==> config.mk <==
export PLATFORM = asap7
export DESIGN_NAME = morse_key_sequencer
export DESIGN_NICKNAME = d
export VERILOG_FILES = /design/src/rtl/morse_key_sequencer.sv
export SDC_FILE = /design/constraint.sdc
export NUM_CORES = 1
export LEC_CHECK = 0
export ABC_AREA = 0
export BUFFER_PORTS_ARGS = -buffer_cell BUFx2_ASAP7_75t_R
export CELL_PAD_IN_SITES_DETAIL_PLACEMENT = 0
export CELL_PAD_IN_SITES_GLOBAL_PLACEMENT = 1
export CORE_MARGIN = 1.2
export CORE_UTILIZATION = 37
export CORNER = BC
export CTS_BUF_LIST = BUFx8_ASAP7_75t_R
export DETAILED_ROUTE_END_ITERATION = 8
export PLACE_DENSITY_LB_ADDON = 0.1
export SYNTH_ARGS = -nofsm -noshare
export SYNTH_HDL_FRONTEND = slang
export SYNTH_SLANG_ARGS = --single-unit
export TNS_END_PERCENT = 20
==> constraint.sdc <==
# times in ps, capacitances in fF
create_clock -name clk -period 450 [get_ports clk]
set_clock_uncertainty 10 [all_clocks]
set_input_delay 22.5 -clock clk [delete_from_list [all_inputs] [get_ports clk]]
set_output_delay 22.5 -clock clk [all_outputs]
set_load 5 [all_outputs]
==> src/rtl/morse_key_sequencer.sv <==
// morse_key_sequencer: turns a Morse key into letter symbol patterns and word spaces
// Ports: clk, rst (sync, active-low), tick (timebase enable), key_in (async key),
//        count_reset_sig (decoder ack) -> count (symbols), data_out (dot=0/dash=1),
//        send_data (letter/space valid until ack), busy (not IDLE).
// Optional: define MORSE_DEBOUNCE_EN to require 2 stable ticks before key_s changes.
module morse_key_sequencer #(
   parameter int DOT_MAX    = 3,
   parameter int LETTER_GAP = 3,
   parameter int WORD_GAP   = 7
) (
   input  logic       clk,
   input  logic       rst,
   input  logic       tick,
   input  logic       key_in,
   input  logic       count_reset_sig,
   output logic [3:0] count,
   output logic [3:0] data_out,
   output logic       send_data,
   output logic       busy
);
   typedef enum logic [2:0] {IDLE, MARK, GAP, SEND, WORD_WAIT, SEND_WORD} state_t;
   localparam logic [7:0] DOT_T = 8'(DOT_MAX);
   localparam logic [7:0] LG_T  = 8'(LETTER_GAP);
   localparam logic [7:0] WG_T  = 8'(WORD_GAP - LETTER_GAP);
   state_t     state_q, state_d;
   logic [7:0] tcnt_q, tcnt_d, tcnt_inc;
   logic [3:0] count_q, count_d, data_q, data_d;
   logic       send_q, send_d, busy_q, busy_d;
   logic       sync1_q, sync2_q, key_s;
`ifdef MORSE_DEBOUNCE_EN
   logic key_db_q, key_db_d, db_cnt_q, db_cnt_d;
   // a differing level must be seen on two consecutive ticks before it is accepted
   always_comb begin
      key_db_d = key_db_q;
      db_cnt_d = db_cnt_q;
      if (sync2_q == key_db_q) db_cnt_d = 1'b0;
      else if (tick) begin
         key_db_d = db_cnt_q ? sync2_q : key_db_q;
         db_cnt_d = ~db_cnt_q;
      end
   end
   always_ff @(posedge clk) begin
      if (!rst) begin
         key_db_q <= 1'b0;
         db_cnt_q <= 1'b0;
      end else begin
         key_db_q <= key_db_d;
         db_cnt_q <= db_cnt_d;
      end
   end
   assign key_s = key_db_q;
`else
   assign key_s = sync2_q;
`endif
   assign tcnt_inc = (tcnt_q == 8'hff) ? tcnt_q : tcnt_q + 8'd1;
   // key edges are checked before tick so an edge always clears tcnt
   always_comb begin
      state_d = state_q;
      tcnt_d  = tcnt_q;
      count_d = count_q;
      data_d  = data_q;
      send_d  = send_q;
      case (state_q)
         IDLE: if (key_s) begin
            state_d = MARK;
            tcnt_d  = 8'd0;
         end
         MARK: if (!key_s) begin
            tcnt_d = 8'd0;
            if (tcnt_q == 8'd0) state_d = (count_q == 4'd0) ? IDLE : GAP;
            else begin
               state_d = GAP;
               // past four symbols the pattern freezes and count parks at 5
               if (count_q < 4'd4) begin
                  data_d  = {data_q[2:0], tcnt_q > DOT_T};
                  count_d = count_q + 4'd1;
               end else count_d = 4'd5;
            end
         end else if (tick) tcnt_d = tcnt_inc;
         GAP: if (key_s) begin
            state_d = MARK;
            tcnt_d  = 8'd0;
         end else if (tick) begin
            tcnt_d = tcnt_inc;
            if (tcnt_inc >= LG_T) begin
               state_d = SEND;
               send_d  = 1'b1;
               tcnt_d  = 8'd0;
            end
         end
         SEND: if (count_reset_sig) begin
            state_d = WORD_WAIT;
            tcnt_d  = 8'd0;
            send_d  = 1'b0;
            count_d = 4'd0;
            data_d  = 4'd0;
         end
         WORD_WAIT: if (key_s) begin
            state_d = MARK;
            tcnt_d  = 8'd0;
         end else if (tick) begin
            tcnt_d = tcnt_inc;
            if (tcnt_inc >= WG_T) begin
               state_d = SEND_WORD;
               tcnt_d  = 8'd0;
               send_d  = 1'b1;
               count_d = 4'd4;
               data_d  = 4'b1111;
            end
         end
         SEND_WORD: if (count_reset_sig) begin
            state_d = IDLE;
            send_d  = 1'b0;
            count_d = 4'd0;
            data_d  = 4'd0;
         end
         default: state_d = IDLE;
      endcase
      busy_d = state_d != IDLE;
   end
   always_ff @(posedge clk) begin
      if (!rst) begin
         sync1_q <= 1'b0;
         sync2_q <= 1'b0;
         state_q <= IDLE;
         tcnt_q  <= 8'd0;
         count_q <= 4'd0;
         data_q  <= 4'd0;
         send_q  <= 1'b0;
         busy_q  <= 1'b0;
      end else begin
         sync1_q <= key_in;
         sync2_q <= sync1_q;
         state_q <= state_d;
         tcnt_q  <= tcnt_d;
         count_q <= count_d;
         data_q  <= data_d;
         send_q  <= send_d;
         busy_q  <= busy_d;
      end
   end
   assign count     = count_q;
   assign data_out  = data_q;
   assign send_data = send_q;
   assign busy      = busy_q;
endmodule

### Word level (Yosys, flattened, before mapping)

Index checks and enable logic that the tools add are counted.

| storage, ports and cells | value |
|---|---|
| input bits | 5 |
| word-level logic and storage cells | 95 |
| register bits | 23 |

| operators by class | value |
|---|---|
| reduce and logical (&&, ||, !) cells | 12 |
| add/subtract/negate cells | 2 |
| eq/ne operators | 21 |
| mux-type cells | 48 |
| $lt $le $gt $ge | 4 |

Operators with widths:

| kind | count |
|---|---|
| 2-to-1 mux 8 bit | 11 |
| 2-to-1 mux 4 bit | 13 |
| case mux 8 bit (5 select lines) | 1 |
| 2-to-1 mux 3 bit | 10 |
| case mux 4 bit (3 select lines) | 2 |
| != test 2 bit (second input constant) | 11 |
| case mux 3 bit (6 select lines) | 1 |
| AND reduction 8 bit | 2 |
| != test 3 bit (second input constant) | 3 |
| nonzero test 3 bit | 3 |
| adder 8 x 1 -> 8 bit (second input constant) | 1 |
| equality test 8 bit (second input constant) | 1 |
| greater-or-equal comparator 8 x 2 -> 1 bit (second input constant) | 1 |
| greater-or-equal comparator 8 x 3 -> 1 bit (second input constant) | 1 |
| greater-than comparator 8 x 2 -> 1 bit (second input constant) | 1 |
| logical NOT 8 bit | 1 |
| 2-to-1 mux 1 bit | 7 |
| AND reduction 7 bit | 1 |
| equality test 3 x 2 -> 1 bit (second input constant) | 2 |
| equality test 3 bit (second input constant) | 2 |
| AND reduction 6 bit | 1 |
| nonzero test 5 bit | 1 |
| adder 4 x 1 -> 4 bit (second input constant) | 1 |
| logical NOT 4 bit | 1 |
| other kinds (7) | 8 |

### Depth between registers and ports, before layout

Gate-level depths: netlist of run 1.

| logic depth | value |
|---|---|
| word-level depth | 8 |
| mapped depth | 7 |
| gate-level depth less buffers | 5 |

### Worst setup path before layout of run 1

OpenSTA, ideal clock, no wires.

| timing path | value |
|---|---|
| kind | register to register |
| start | register tcnt_q[6] |
| end | register data_q[0] (netlist: data_out[0]) |
| setup slack | 232.2 ps |
| clock period less this slack | 217.8 ps |
| library setup time | 10.1 ps |
| arrival time | 197.7 ps |
| path buffers | 1 |
| stages on the path, launching flop included | 7 |
| data required time | 429.9 ps |
| cells stage by stage | DFFHQNx1 OA211x2 AO21x1 AO222x2 BUFx6f OR4x1 OA211x2 |

| between the ends | value |
|---|---|
| word-level cells in the longest chain between the ends | 5 |
| elaborated cells between the ends (all ways) | 13 |

Ends and longest elaborated chain:

| item | line | text |
|---|---|---|
| start, declared | 26 | `logic [7:0] tcnt_q, tcnt_d, tcnt_inc;` |
| start signal, assigned | 135 | `tcnt_q <= tcnt_d;` |
| adder 8 x 1 -> 8 bit (tied with other cells) | 55 | `assign tcnt_inc = (tcnt_q == 8'hff) ? tcnt_q : tcnt_q + 8'd1;` |
| 2-to-1 mux 8 bit / 2-to-1 mux 4 bit (equally long branches) | 55, 74 |  |
| greater-or-equal comparator 8 x 3 -> 1 bit / 2-to-1 mux 4 bit (equally long branches) | 103, 70 |  |
| != test 2 bit (no source line) / 2-to-1 mux 4 bit (equally long branches) | - |  |
| AND reduction 8 bit (no source line) / case mux 4 bit (3 select lines) (equally long branches) | - |  |
| end signal, assigned | 137 | `data_q <= data_d;` |
| end, declared | 27 | `logic [3:0] count_q, count_d, data_q, data_d;` |

Several ways; a longest one is shown, not always the timed one. The select of a mux whose other input is x is not followed.
A chain may end at the register's enable or synchronous reset.

### Worst setup path in the final report of run 1

| timing path | value |
|---|---|
| start | register state_q[0] |
| end | register tcnt_q[0] |

| between the ends | value |
|---|---|
| word-level cells in the longest chain between the ends | 3 |
| elaborated cells between the ends (all ways) | 13 |

Ends and longest elaborated chain:

| item | line | text |
|---|---|---|
| start, declared | 25 | `state_t state_q, state_d;` |
| start signal, assigned | 134 | `state_q <= state_d;` |
| equality test 3 x 1 -> 1 bit (tied with other cells) | 63 | `case (state_q)` |
| != test 3 bit (no source line) (tied with other cells) | - |  |
| AND reduction 6 bit (no source line) | - |  |

Several ways; a longest one is shown, not always the timed one.

==> results of run 1 <==
-- cell type report --
cell class,count,area (µm²)
clock buffers,4,0.700
fillers,277,30.6
inverters,25,1.11
multi-input cells,115,12.4
flip-flops and latches,22,6.42
well taps,54,1.57
tie cells,1,0.0437
repair buffers,15,1.09
-- power by group --
part	leakage (nW)	internal, mW	total [mW]	switching, mW
Sequential	3.62	0.0754	0.0768	0.00142
Combinational	10.3	0.00630	0.0159	0.00961
Clock	0.609	0.0402	0.0647	0.0245
Total	14.6	0.122	0.157	0.0355
-- path summary, 6_finish.rpt --
path / to / start / slack (ps) / cells after the start
min: tcnt_q[0] / rst / 5 / 2
min reg2reg: key_s / sync1_q / 23 / 1
max: tcnt_q[0] / state_q[0] / 213 / 5
max reg2reg: tcnt_q[0] / state_q[0] / 213 / 5
-- logic make-up after synthesis --
group                     share of synthesized area (%)
buffers and inverters                              8.94
other                                             0.211
AOI/OAI and AO/OA                                  29.5
and+or+nand+nor                                    28.9
xor gates and xnor gates                           1.55
DFF                                                31.0
-- registers in the layout, indices dropped and copies added, names as in the netlist --
register   count
count          3
busy           1
sync1_q        1
send_data      1
tcnt_q         8
key_s          1
data_out       4
state_q        3
-- per-stage QoR --
stage / power, mW / setup WS, ps
finish: 0.157 / 213
global route: 0.161 / 205
CTS: 0.158 / 217
detailed placement: 0.0948 / 213
global placement: 0.0947 / 217
floorplan: 0.0920 / 232
-- synthesized netlist by cell type (all sizes together) --
| library cell | count | area (µm²) |
|---|---|---|
| AO221 | 2 | 0.292 |
| AOI221 | 3 | 0.612 |
| AND5 | 1 | 0.117 |
| AND3 | 9 | 0.802 |
| OAI21 | 4 | 0.467 |
| OA21 | 9 | 0.919 |
| DFFHQN | 22 | 6.42 |
| AO211 | 1 | 0.233 |
| BUF | 9 | 0.744 |
| OR4 | 8 | 0.831 |
| NOR2 | 11 | 0.962 |
| AND2 | 9 | 0.787 |
| AO32 | 2 | 0.233 |
| INV | 25 | 1.11 |
| TIELO | 1 | 0.0437 |
| OA211 | 10 | 1.17 |
| NAND3 | 1 | 0.160 |
| AO222 | 1 | 0.175 |
| AOI211 | 1 | 0.175 |
| XNOR2 | 1 | 0.160 |
| AO22 | 1 | 0.131 |
| AND4 | 5 | 0.539 |
| AO31 | 1 | 0.233 |
| OR5 | 1 | 0.117 |
| OR2 | 2 | 0.175 |
| AO21 | 9 | 0.787 |
| XOR2 | 1 | 0.160 |
| NAND2 | 8 | 0.700 |
| OA31 | 1 | 0.219 |
| AOI21 | 4 | 0.467 |
| OR3 | 9 | 0.787 |
-- routing by layer --
| metal | share of wire (%) | global-route usage, % | routed length, µm |
|---|---|---|---|
| M7 | 0 | 0 | 0 |
| M5 | 1.2 | 0.854 | 5 |
| M4 | 4.6 | 1.69 | 19 |
| M6 | 0 | 0 | 0 |
| M3 | 52 | 11.4 | 214 |
| M2 | 42 | 11.1 | 173 |
-- worst reg2reg max path, stage by stage, from the launching register on --
cell and delay, ps:
DFFHQNx1 63, INVx1 39, OA21x2 27, AOI221x1 31, OA211x2 46, OA21x2 17
-- what timing repair did --
action	4_1_cts	5_1_grt
setup buffers	0	0
hold endpoints to repair	1	0
hold buffers	2	0
==> reports/qor.yml, run 1 <==
run_status:
  status: "complete, no violations"
timing:
  rsz0062_at_grt: "false"
  drv_slew: 0
  slew_headroom_pct: 75.1
  fin_crit_ps: 237
  finalHoldViolations: 0
  post-route-period-util_pct: 52.7
  fmax_ghz: 4.22
  setup_viol: 0
  tns_ps: 0
  hold_slack_ps: 5.00
  worst_pin_slew_ps: 79.8
floorplan:
  chipWidth_um: 9.88
  pin_count: 15
  start_util_pct: 38.4
  die_h_um: 9.88
  die-area_um2: 97.7
  coreArea_um2: 53.9
  rows: 27
pwr:
  powerDensity_mw_per_mm2: 6750
  leakage_nw: 14.6
  ir_drop_mv: 1.76
grt:
  grt_max_degree: 15
  grt.overflow.total: 0
  grt_pass1_wl_um: 671
  grt_pass1_vias: 1446
  grt_usage_pct: 5.23
clock_tree:
  cts_resized: 0
  cts_tree: "built"
  clockBufferDepth: 2
  htree_num_levels: 1
  path_clk_slew_ps: 15
  worstSkewPairLatency_ps: 35
  clock-sinks: 22
  cts_root_buffer: "BUFx8"
  cts_buffers: 3
final_layout:
  area_growth_pct: 12.7
  post-route-util_pct: 43.3
  fin_nets: 188
  final_cell_mix: "INVx1 (24), DFFHQNx1 (22), BUFx2 (15)"
  num_antenna_cells: 0
  layout-drive-gt1-share_pct: 33.0
  finalNonFillerCells: 236
  final_common_cell: "INVx1"
  fin_area_um2: 23.3
worst_hold_path:
  hp-class: "input pin to register"
routing:
  dr.first_iter.drc_count: 58
  drt.antenna.violating_nets: 0
  via_count: 1574
  dr.pass1.iters: 2
  drc_errors: 0
  vias_per_cell: 6.67
  wire_per_inst_um: 1.75
  wirelength_um: 412
critical_path:
  path_buf_inv: 1
  max_stage_delay_ps: 63
  crit_top_cell: "OA21x2"
  crit_chain: "INVx1 -> OA21x2 -> AOI221x1 -> OA211x2 -> OA21x2"
  critPathRequiredTime_ps: 471
  slowest_stage: "DFFHQNx1"
  startpoint_type: "register"
  path_class: "register to register"
  endpoint_kind: "register"
  path_delay_family: "compound AO/OA/AOI/OAI gates"
  cp_max_fo: 12
  worstPathArrival_ps: 258
placed_design:
  portBuffers: 13
  placed_area_um2: 22.5
  dp_cells: 230
  routabilityCongestion: 0.557
  place_hpwl_um: 309
synth:
  syn-cell-area_um2: 20.7
  syn-num-nets: 177
  yosysSeqAreaShare_pct: 31.0
  synthCells: 172
  ys_types: 37
  yosysWarnings: 1
  ys_ff_latch: 22
  syn_area_per_cell_um2: 0.120
flow_run:
  cap_violations: 0
No activity file was read; power rests on OpenSTA's default activity.
==> inputs of run 2 (changes only) <==
==> constraint.sdc (replaced) <==
# times in ps, capacitances in fF
create_clock -name clk -period 230 [get_ports clk]
set_clock_uncertainty 10 [all_clocks]
set_input_delay 11.5 -clock clk [delete_from_list [all_inputs] [get_ports clk]]
set_output_delay 11.5 -clock clk [all_outputs]
set_load 5 [all_outputs]
==> run 2 against run 1 <==
Fmax grew 12%. Largest cell class unchanged. Sequential power grew 95%. Critical endpoint is now tcnt_q[5]. Sequential share of layout area shrank 1.1 points. Register-to-register slack lost 200 ps.
==> reports/qor.yml, run 2 (synthesis results as in run 1) <==
final_layout:
  final_common_cell: "INVx1"  # unchanged
  fin_nets: 199  # was 188
  layout-drive-gt1-share_pct: 36.8  # was 33.0%
  num_antenna_cells: 0  # unchanged
  largest_reg_flops: 8  # unchanged
  finalNonFillerCells: 247  # was 236
  final_cell_mix: "INVx1 (24), DFFHQNx1 (22), BUFx2 (17)"  # was INVx1 (24), DFFHQNx1 (22), BUFx2 (15)
  area_growth_pct: 17.2  # was 12.7%
  regMostFlops: "tcnt_q"  # unchanged
  n_fill_cell: 314  # was 277
timing:
  post-route-period-util_pct: 92.2  # was 52.7%
  drv_slew: 0  # unchanged
  worst_pin_slew_ps: 72.7  # was 79.8 ps
  finalHoldViolations: 0  # unchanged
  fin_crit_ps: 212  # was 237 ps
  tns_ps: 0  # unchanged
  fmax_ghz: 4.71  # was 4.22 GHz
  setup_viol: 0  # unchanged
  slew_headroom_pct: 77.3  # was 75.1%
  rsz0062_at_grt: "false"  # unchanged
flow_run:
  cap_violations: 0  # unchanged
critical_path:
  path_class: "register to register"  # unchanged
  ff2ff_path_depth: 5  # unchanged
  startpoint_type: "register"  # unchanged
  critPathRequiredTime_ps: 254  # was 471 ps
  cp_max_fo: 8  # was 12
  endpoint_kind: "register"  # unchanged
  worstPathArrival_ps: 236  # was 258 ps
pwr:
  ir_drop_mv: 2.59  # was 1.76 mV
  p_total_mw: 0.311  # was 0.157 mW
  leakage_nw: 16.0  # was 14.6 nW
  powerDensity_mw_per_mm2: 12800  # was 6750 mW/mm²
clock_tree:
  cts_tree: "built"  # unchanged
  clockBufferDepth: 2  # unchanged
  path_clk_slew_ps: 12  # was 15 ps
  cts_buffers: 3  # unchanged
  cts_root_buffer: "BUFx8"  # unchanged
  worstSkewPairLatency_ps: 35  # about the same
  htree_num_levels: 1  # unchanged
  cts_resized: 0  # unchanged
  clock-sinks: 22  # unchanged
placed_design:
  routabilityCongestion: 0.531  # was 0.557
  portBuffers: 13  # unchanged
  dp_cells: 239  # was 230
  place_hpwl_um: 325  # was 309 µm
routing:
  drt.antenna.violating_nets: 0  # unchanged
  wire_per_inst_um: 1.74  # was 1.75 µm
  vias_per_cell: 6.67  # about the same
  via_count: 1648  # was 1574
  dr.pass1.iters: 2  # unchanged
  drc_errors: 0  # unchanged
  dr.first_iter.drc_count: 31  # was 58
  wirelength_um: 430  # was 412 µm
floorplan:
  pin_count: 15  # unchanged
  die_h_um: 9.88  # unchanged
  start_util_pct: 38.4  # unchanged
  chipWidth_um: 9.88  # unchanged
  rows: 27  # unchanged
  die-area_um2: 97.7  # unchanged
  coreArea_um2: 53.9  # unchanged
grt:
  grt_pass1_wl_um: 697  # was 671 µm
  grt_pass1_vias: 1570  # was 1446
  grt_usage_pct: 5.39  # was 5.23%
  grt.overflow.total: 0  # unchanged
  grt_max_degree: 15  # unchanged
worst_hold_path:
  holdPathStages: 3  # was 2
  hp-class: "input pin to register"  # unchanged
run_status:
  status: "complete, no violations"  # unchanged
==> run 2: layout make-up <==
cell class,instances,area [µm²],area share [%]
Clock buffer,4,0.700,2.88
Inverter,25,1.11,4.56
Multi-Input combinational cell,115,12.4,51.1
Sequential cell,22,6.42,26.4
Tap cell,54,1.57,6.49
Tie cell,1,0.0437,0.180
Timing Repair Buffer,26,2.03,8.35
==> run 2: metal layers <==
layer	wire [µm]	vias to the layer above	global-route usage, %
M5	12	0	1.58
M7	0	-	0
M1	-	653	-
M2	174	917	11.7
M3	221	65	11.4
M6	0	0	0
M4	22	13	1.27
==> run 2: path summary, 6_finish.rpt <==
check                                     start         end  slack (ps)
worst max-delay path                 state_q[1]   tcnt_q[5]          18
worst min-delay path            count_reset_sig  state_q[2]           4
worst min register to register          sync1_q       key_s          23
worst max register to register       state_q[1]   tcnt_q[5]          18
==> run 2: worst max-delay path, stage by stage (launching register included) <==
cell,delay [ps]
DFFHQNx1,57
INVx1,23
OA21x2,25
AO221x1,38
OA21x2,28
OA211x2,28
==> run 2: what timing repair did <==
action | in CTS | in global routing
hold endpoints to repair | 7 | 0
setup buffers | 0 | 0
endpoints found under the setup margin | 0 | 0
hold buffers | 4 | 0
==> run 2: where the power goes <==
group	internal (mW)	total (mW)	switching, mW
clock	0.0787	0.128	0.0492
combinational	0.0132	0.0330	0.0198
sequential	0.148	0.150	0.00209
total	0.240	0.311	0.0711
==> run 2: stage by stage <==
stage / util [%] / setup WS, ps / hold WS, ps / instance area, µm²
2_1_floorplan: - / 12.2 / 1.18 / 20.7
3_3_place_gp: 43.2 / 16.4 / 15.4 / 23.3
3_5_place_dp: 43.2 / 13.5 / 15.5 / 23.3
4_1_cts: 45.0 / 19.0 / 3.05 / 24.3
5_1_grt: 45.0 / 12.7 / 4.03 / 24.3
6_report: 45.0 / 17.8 / 3.86 / 24.3
==> inputs of run 3 (changes only) <==
--- a/config.mk
+++ b/config.mk
@@ -9,6 +9,7 @@
 export BUFFER_PORTS_ARGS = -buffer_cell BUFx2_ASAP7_75t_R
 export CELL_PAD_IN_SITES_DETAIL_PLACEMENT = 0
 export CELL_PAD_IN_SITES_GLOBAL_PLACEMENT = 1
+export CORE_ASPECT_RATIO = 0.8
 export CORE_MARGIN = 1.2
 export CORE_UTILIZATION = 37
 export CORNER = BC
==> run 3 against run 2 <==
Fmax shrank 1.8%. Wire length grew 1.4%. Sequential power is essentially flat. Highest routed layer unchanged. Critical endpoint is now tcnt_q[0]. Cell count shrank 1.2%. Power shrank 4.6%. Clock-buffer cell count shrank 1. Register-to-register slack lost 4 ps. Sequential share of layout area is essentially flat. Clock power shrank 11%. Non-clock buffer count grew 3.
==> reports/qor.yml, run 3 (synthesis results as in run 1) <==
clock_tree:
  cts_buffers: 3  # unchanged
  cts_root_buffer: "BUFx8"  # unchanged
  clockBufferDepth: 2  # unchanged
  htree_num_levels: 1  # unchanged
  path_clk_slew_ps: 14  # was 12 ps
  worstSkewPairLatency_ps: 35  # about the same
  cts_tree: "built"  # unchanged
  clock-sinks: 22  # unchanged
  cts_setup_buffers: 0  # unchanged
flow_run:
  cap_violations: 0  # unchanged
floorplan:
  die_h_um: 9.09  # was 9.88 µm
  coreArea_um2: 53.9  # about the same
  rows: 24  # was 27
  start_util_pct: 38.4  # about the same
  chipWidth_um: 10.8  # was 9.88 µm
  die-area_um2: 97.9  # was 97.7 µm²
  pin_count: 15  # unchanged
grt:
  grt_max_degree: 15  # unchanged
  grt_pass1_wl_um: 714  # was 697 µm
  grt_usage_pct: 5.74  # was 5.39%
  grt_pass1_vias: 1574  # was 1570
  grt.overflow.total: 0  # unchanged
pwr:
  leakage_nw: 16.3  # was 16.0 nW
  ir_drop_mv: 3.45  # was 2.59 mV
  pwr-share-comb_pct: 11.2  # was 10.6%
  p_switching_mw: 0.0738  # was 0.0711 mW
  switching_share_pct: 24.9  # was 22.9%
  powerDensity_mw_per_mm2: 12200  # was 12800 mW/mm²
  intPower_mw: 0.223  # was 0.240 mW
  clock_power_share_pct: 38.3  # was 41.2%
  p_total_mw: 0.296  # was 0.311 mW
  seqPwrFrac_pct: 50.5  # was 48.2%
final_layout:
  layout-drive-gt1-share_pct: 37.8  # was 36.8%
  final_common_cell: "INVx1"  # unchanged
  register_area_um2: 6.42  # unchanged
  finalNonFillerCells: 244  # was 247
  post-route-util_pct: 45.0  # about the same
  regMostFlops: "tcnt_q"  # unchanged
  n_fill_cell: 279  # was 314
  fin_area_um2: 24.3  # about the same
  num_antenna_cells: 0  # unchanged
  fin_nets: 202  # was 199
  multiInputGateArea_um2: 12.4  # unchanged
  area_growth_pct: 17.1  # was 17.2%
  largest_reg_flops: 8  # unchanged
  final_cell_mix: "INVx1 (24), DFFHQNx1 (22), BUFx2 (17)"  # unchanged
routing:
  wire_per_inst_um: 1.79  # was 1.74 µm
  wirelength_um: 436  # was 430 µm
  drt.antenna.violating_nets: 0  # unchanged
  vias_per_cell: 6.81  # was 6.67
  via_count: 1661  # was 1648
  dr.pass1.iters: 5  # was 2
  drc_errors: 0  # unchanged
  dr.first_iter.drc_count: 17  # was 31
critical_path:
  critPathRequiredTime_ps: 252  # was 254 ps
  worstPathArrival_ps: 238  # was 236 ps
  slowest_stage: "DFFHQNx1"  # unchanged
  crit_chain: "BUFx3 -> AO21x1 -> AOI221x1 -> OA211x2 -> OA21x2"  # was INVx1 -> OA21x2 -> AO221x1 -> OA21x2 -> OA211x2
  max_stage_delay_ps: 59  # was 57 ps
  cp_max_fo: 9  # was 8
  path_class: "register to register"  # unchanged
  startpoint_type: "register"  # unchanged
  endpoint_kind: "register"  # unchanged
timing:
  post-route-period-util_pct: 93.9  # was 92.2%
  hold_slack_ps: 1.88  # was 3.86 ps
  rsz0062_at_grt: "false"  # unchanged
  layout_setup_ws_ps: 13.9  # was 17.8 ps
  fmax_ghz: 4.63  # was 4.71 GHz
  slew_headroom_pct: 77.9  # was 77.3%
  worst_pin_slew_ps: 70.6  # was 72.7 ps
  drv_slew: 0  # unchanged
  finalHoldViolations: 0  # unchanged
  setup_viol: 0  # unchanged
  tns_ps: 0  # unchanged
  fin_crit_ps: 216  # was 212 ps
placed_design:
  dp_cells: 236  # was 239
  dp_slack_ps: 16.0  # was 13.5 ps
  routabilityCongestion: 0.553  # was 0.531
  placed_area_um2: 23.4  # was 23.3 µm²
  portBuffers: 13  # unchanged
  place_hpwl_um: 322  # was 325 µm
worst_hold_path:
  hp-class: "input pin to register"  # unchanged
run_status:
  status: "complete, no violations"  # unchanged
-- run 3: cell count changes in the layout (fill, tap and decap cells not counted), sizes merged --
cell	change
BUF	+2
INV	+1
-- run 3: critical path, delay by kind of cell (launching register included) --
kind	cells	cell delay, ps
compound gates	4	117
buf+inv	1	25
flops	1	59
-- run 3: metal layers --
| layer | GRT usage [%] | vias up | wire length [µm] |
|---|---|---|---|
| M7 | 0 | - | 0 |
| M6 | 0 | 0 | 0 |
| M5 | 0.942 | 0 | 8 |
| M4 | 2.49 | 10 | 41 |
| M3 | 11.3 | 93 | 209 |
| M2 | 12.9 | 899 | 177 |
| M1 | - | 659 | - |
-- run 3: power by group through the flow --
| stage | logic, mW | registers, mW | clock network (mW) |
|---|---|---|---|
| final | 0.0332 | 0.150 | 0.114 |
| after global routing | 0.0347 | 0.150 | 0.119 |
| after CTS | 0.0332 | 0.150 | 0.115 |
| after detailed placement | 0.0316 | 0.154 | 0 |
| after global placement | 0.0318 | 0.154 | 0 |
| after floorplan | 0.0265 | 0.154 | 0 |
-- run 3: path summary, 6_finish.rpt --
check                                startpoint  slack, ps         end  depth (start not counted)
worst max-delay path                 state_q[1]         14   tcnt_q[0]                          5
worst min-delay path            count_reset_sig          2  state_q[2]                          3
worst max register to register       state_q[1]         14   tcnt_q[0]                          5
worst min register to register          sync1_q         24       key_s                          1
-- run 3: final cells by class --
| class | count | area share, % |
|---|---|---|
| multi-input combinational | 115 | 51.1 |
| sequential | 22 | 26.4 |
| timing repair buffer | 29 | 9.44 |
| tap | 48 | 5.77 |
| inverter | 25 | 4.57 |
| clock buffer | 3 | 2.16 |
| clock inverter | 1 | 0.300 |
| tie | 1 | 0.180 |
-- run 3: timing repair --
action                                  4_1_cts  5_1_grt
endpoints found under the setup margin        0        0
endpoints found under the hold margin         7        0
hold buffers                                  4        0
gates resized for setup                       0        0
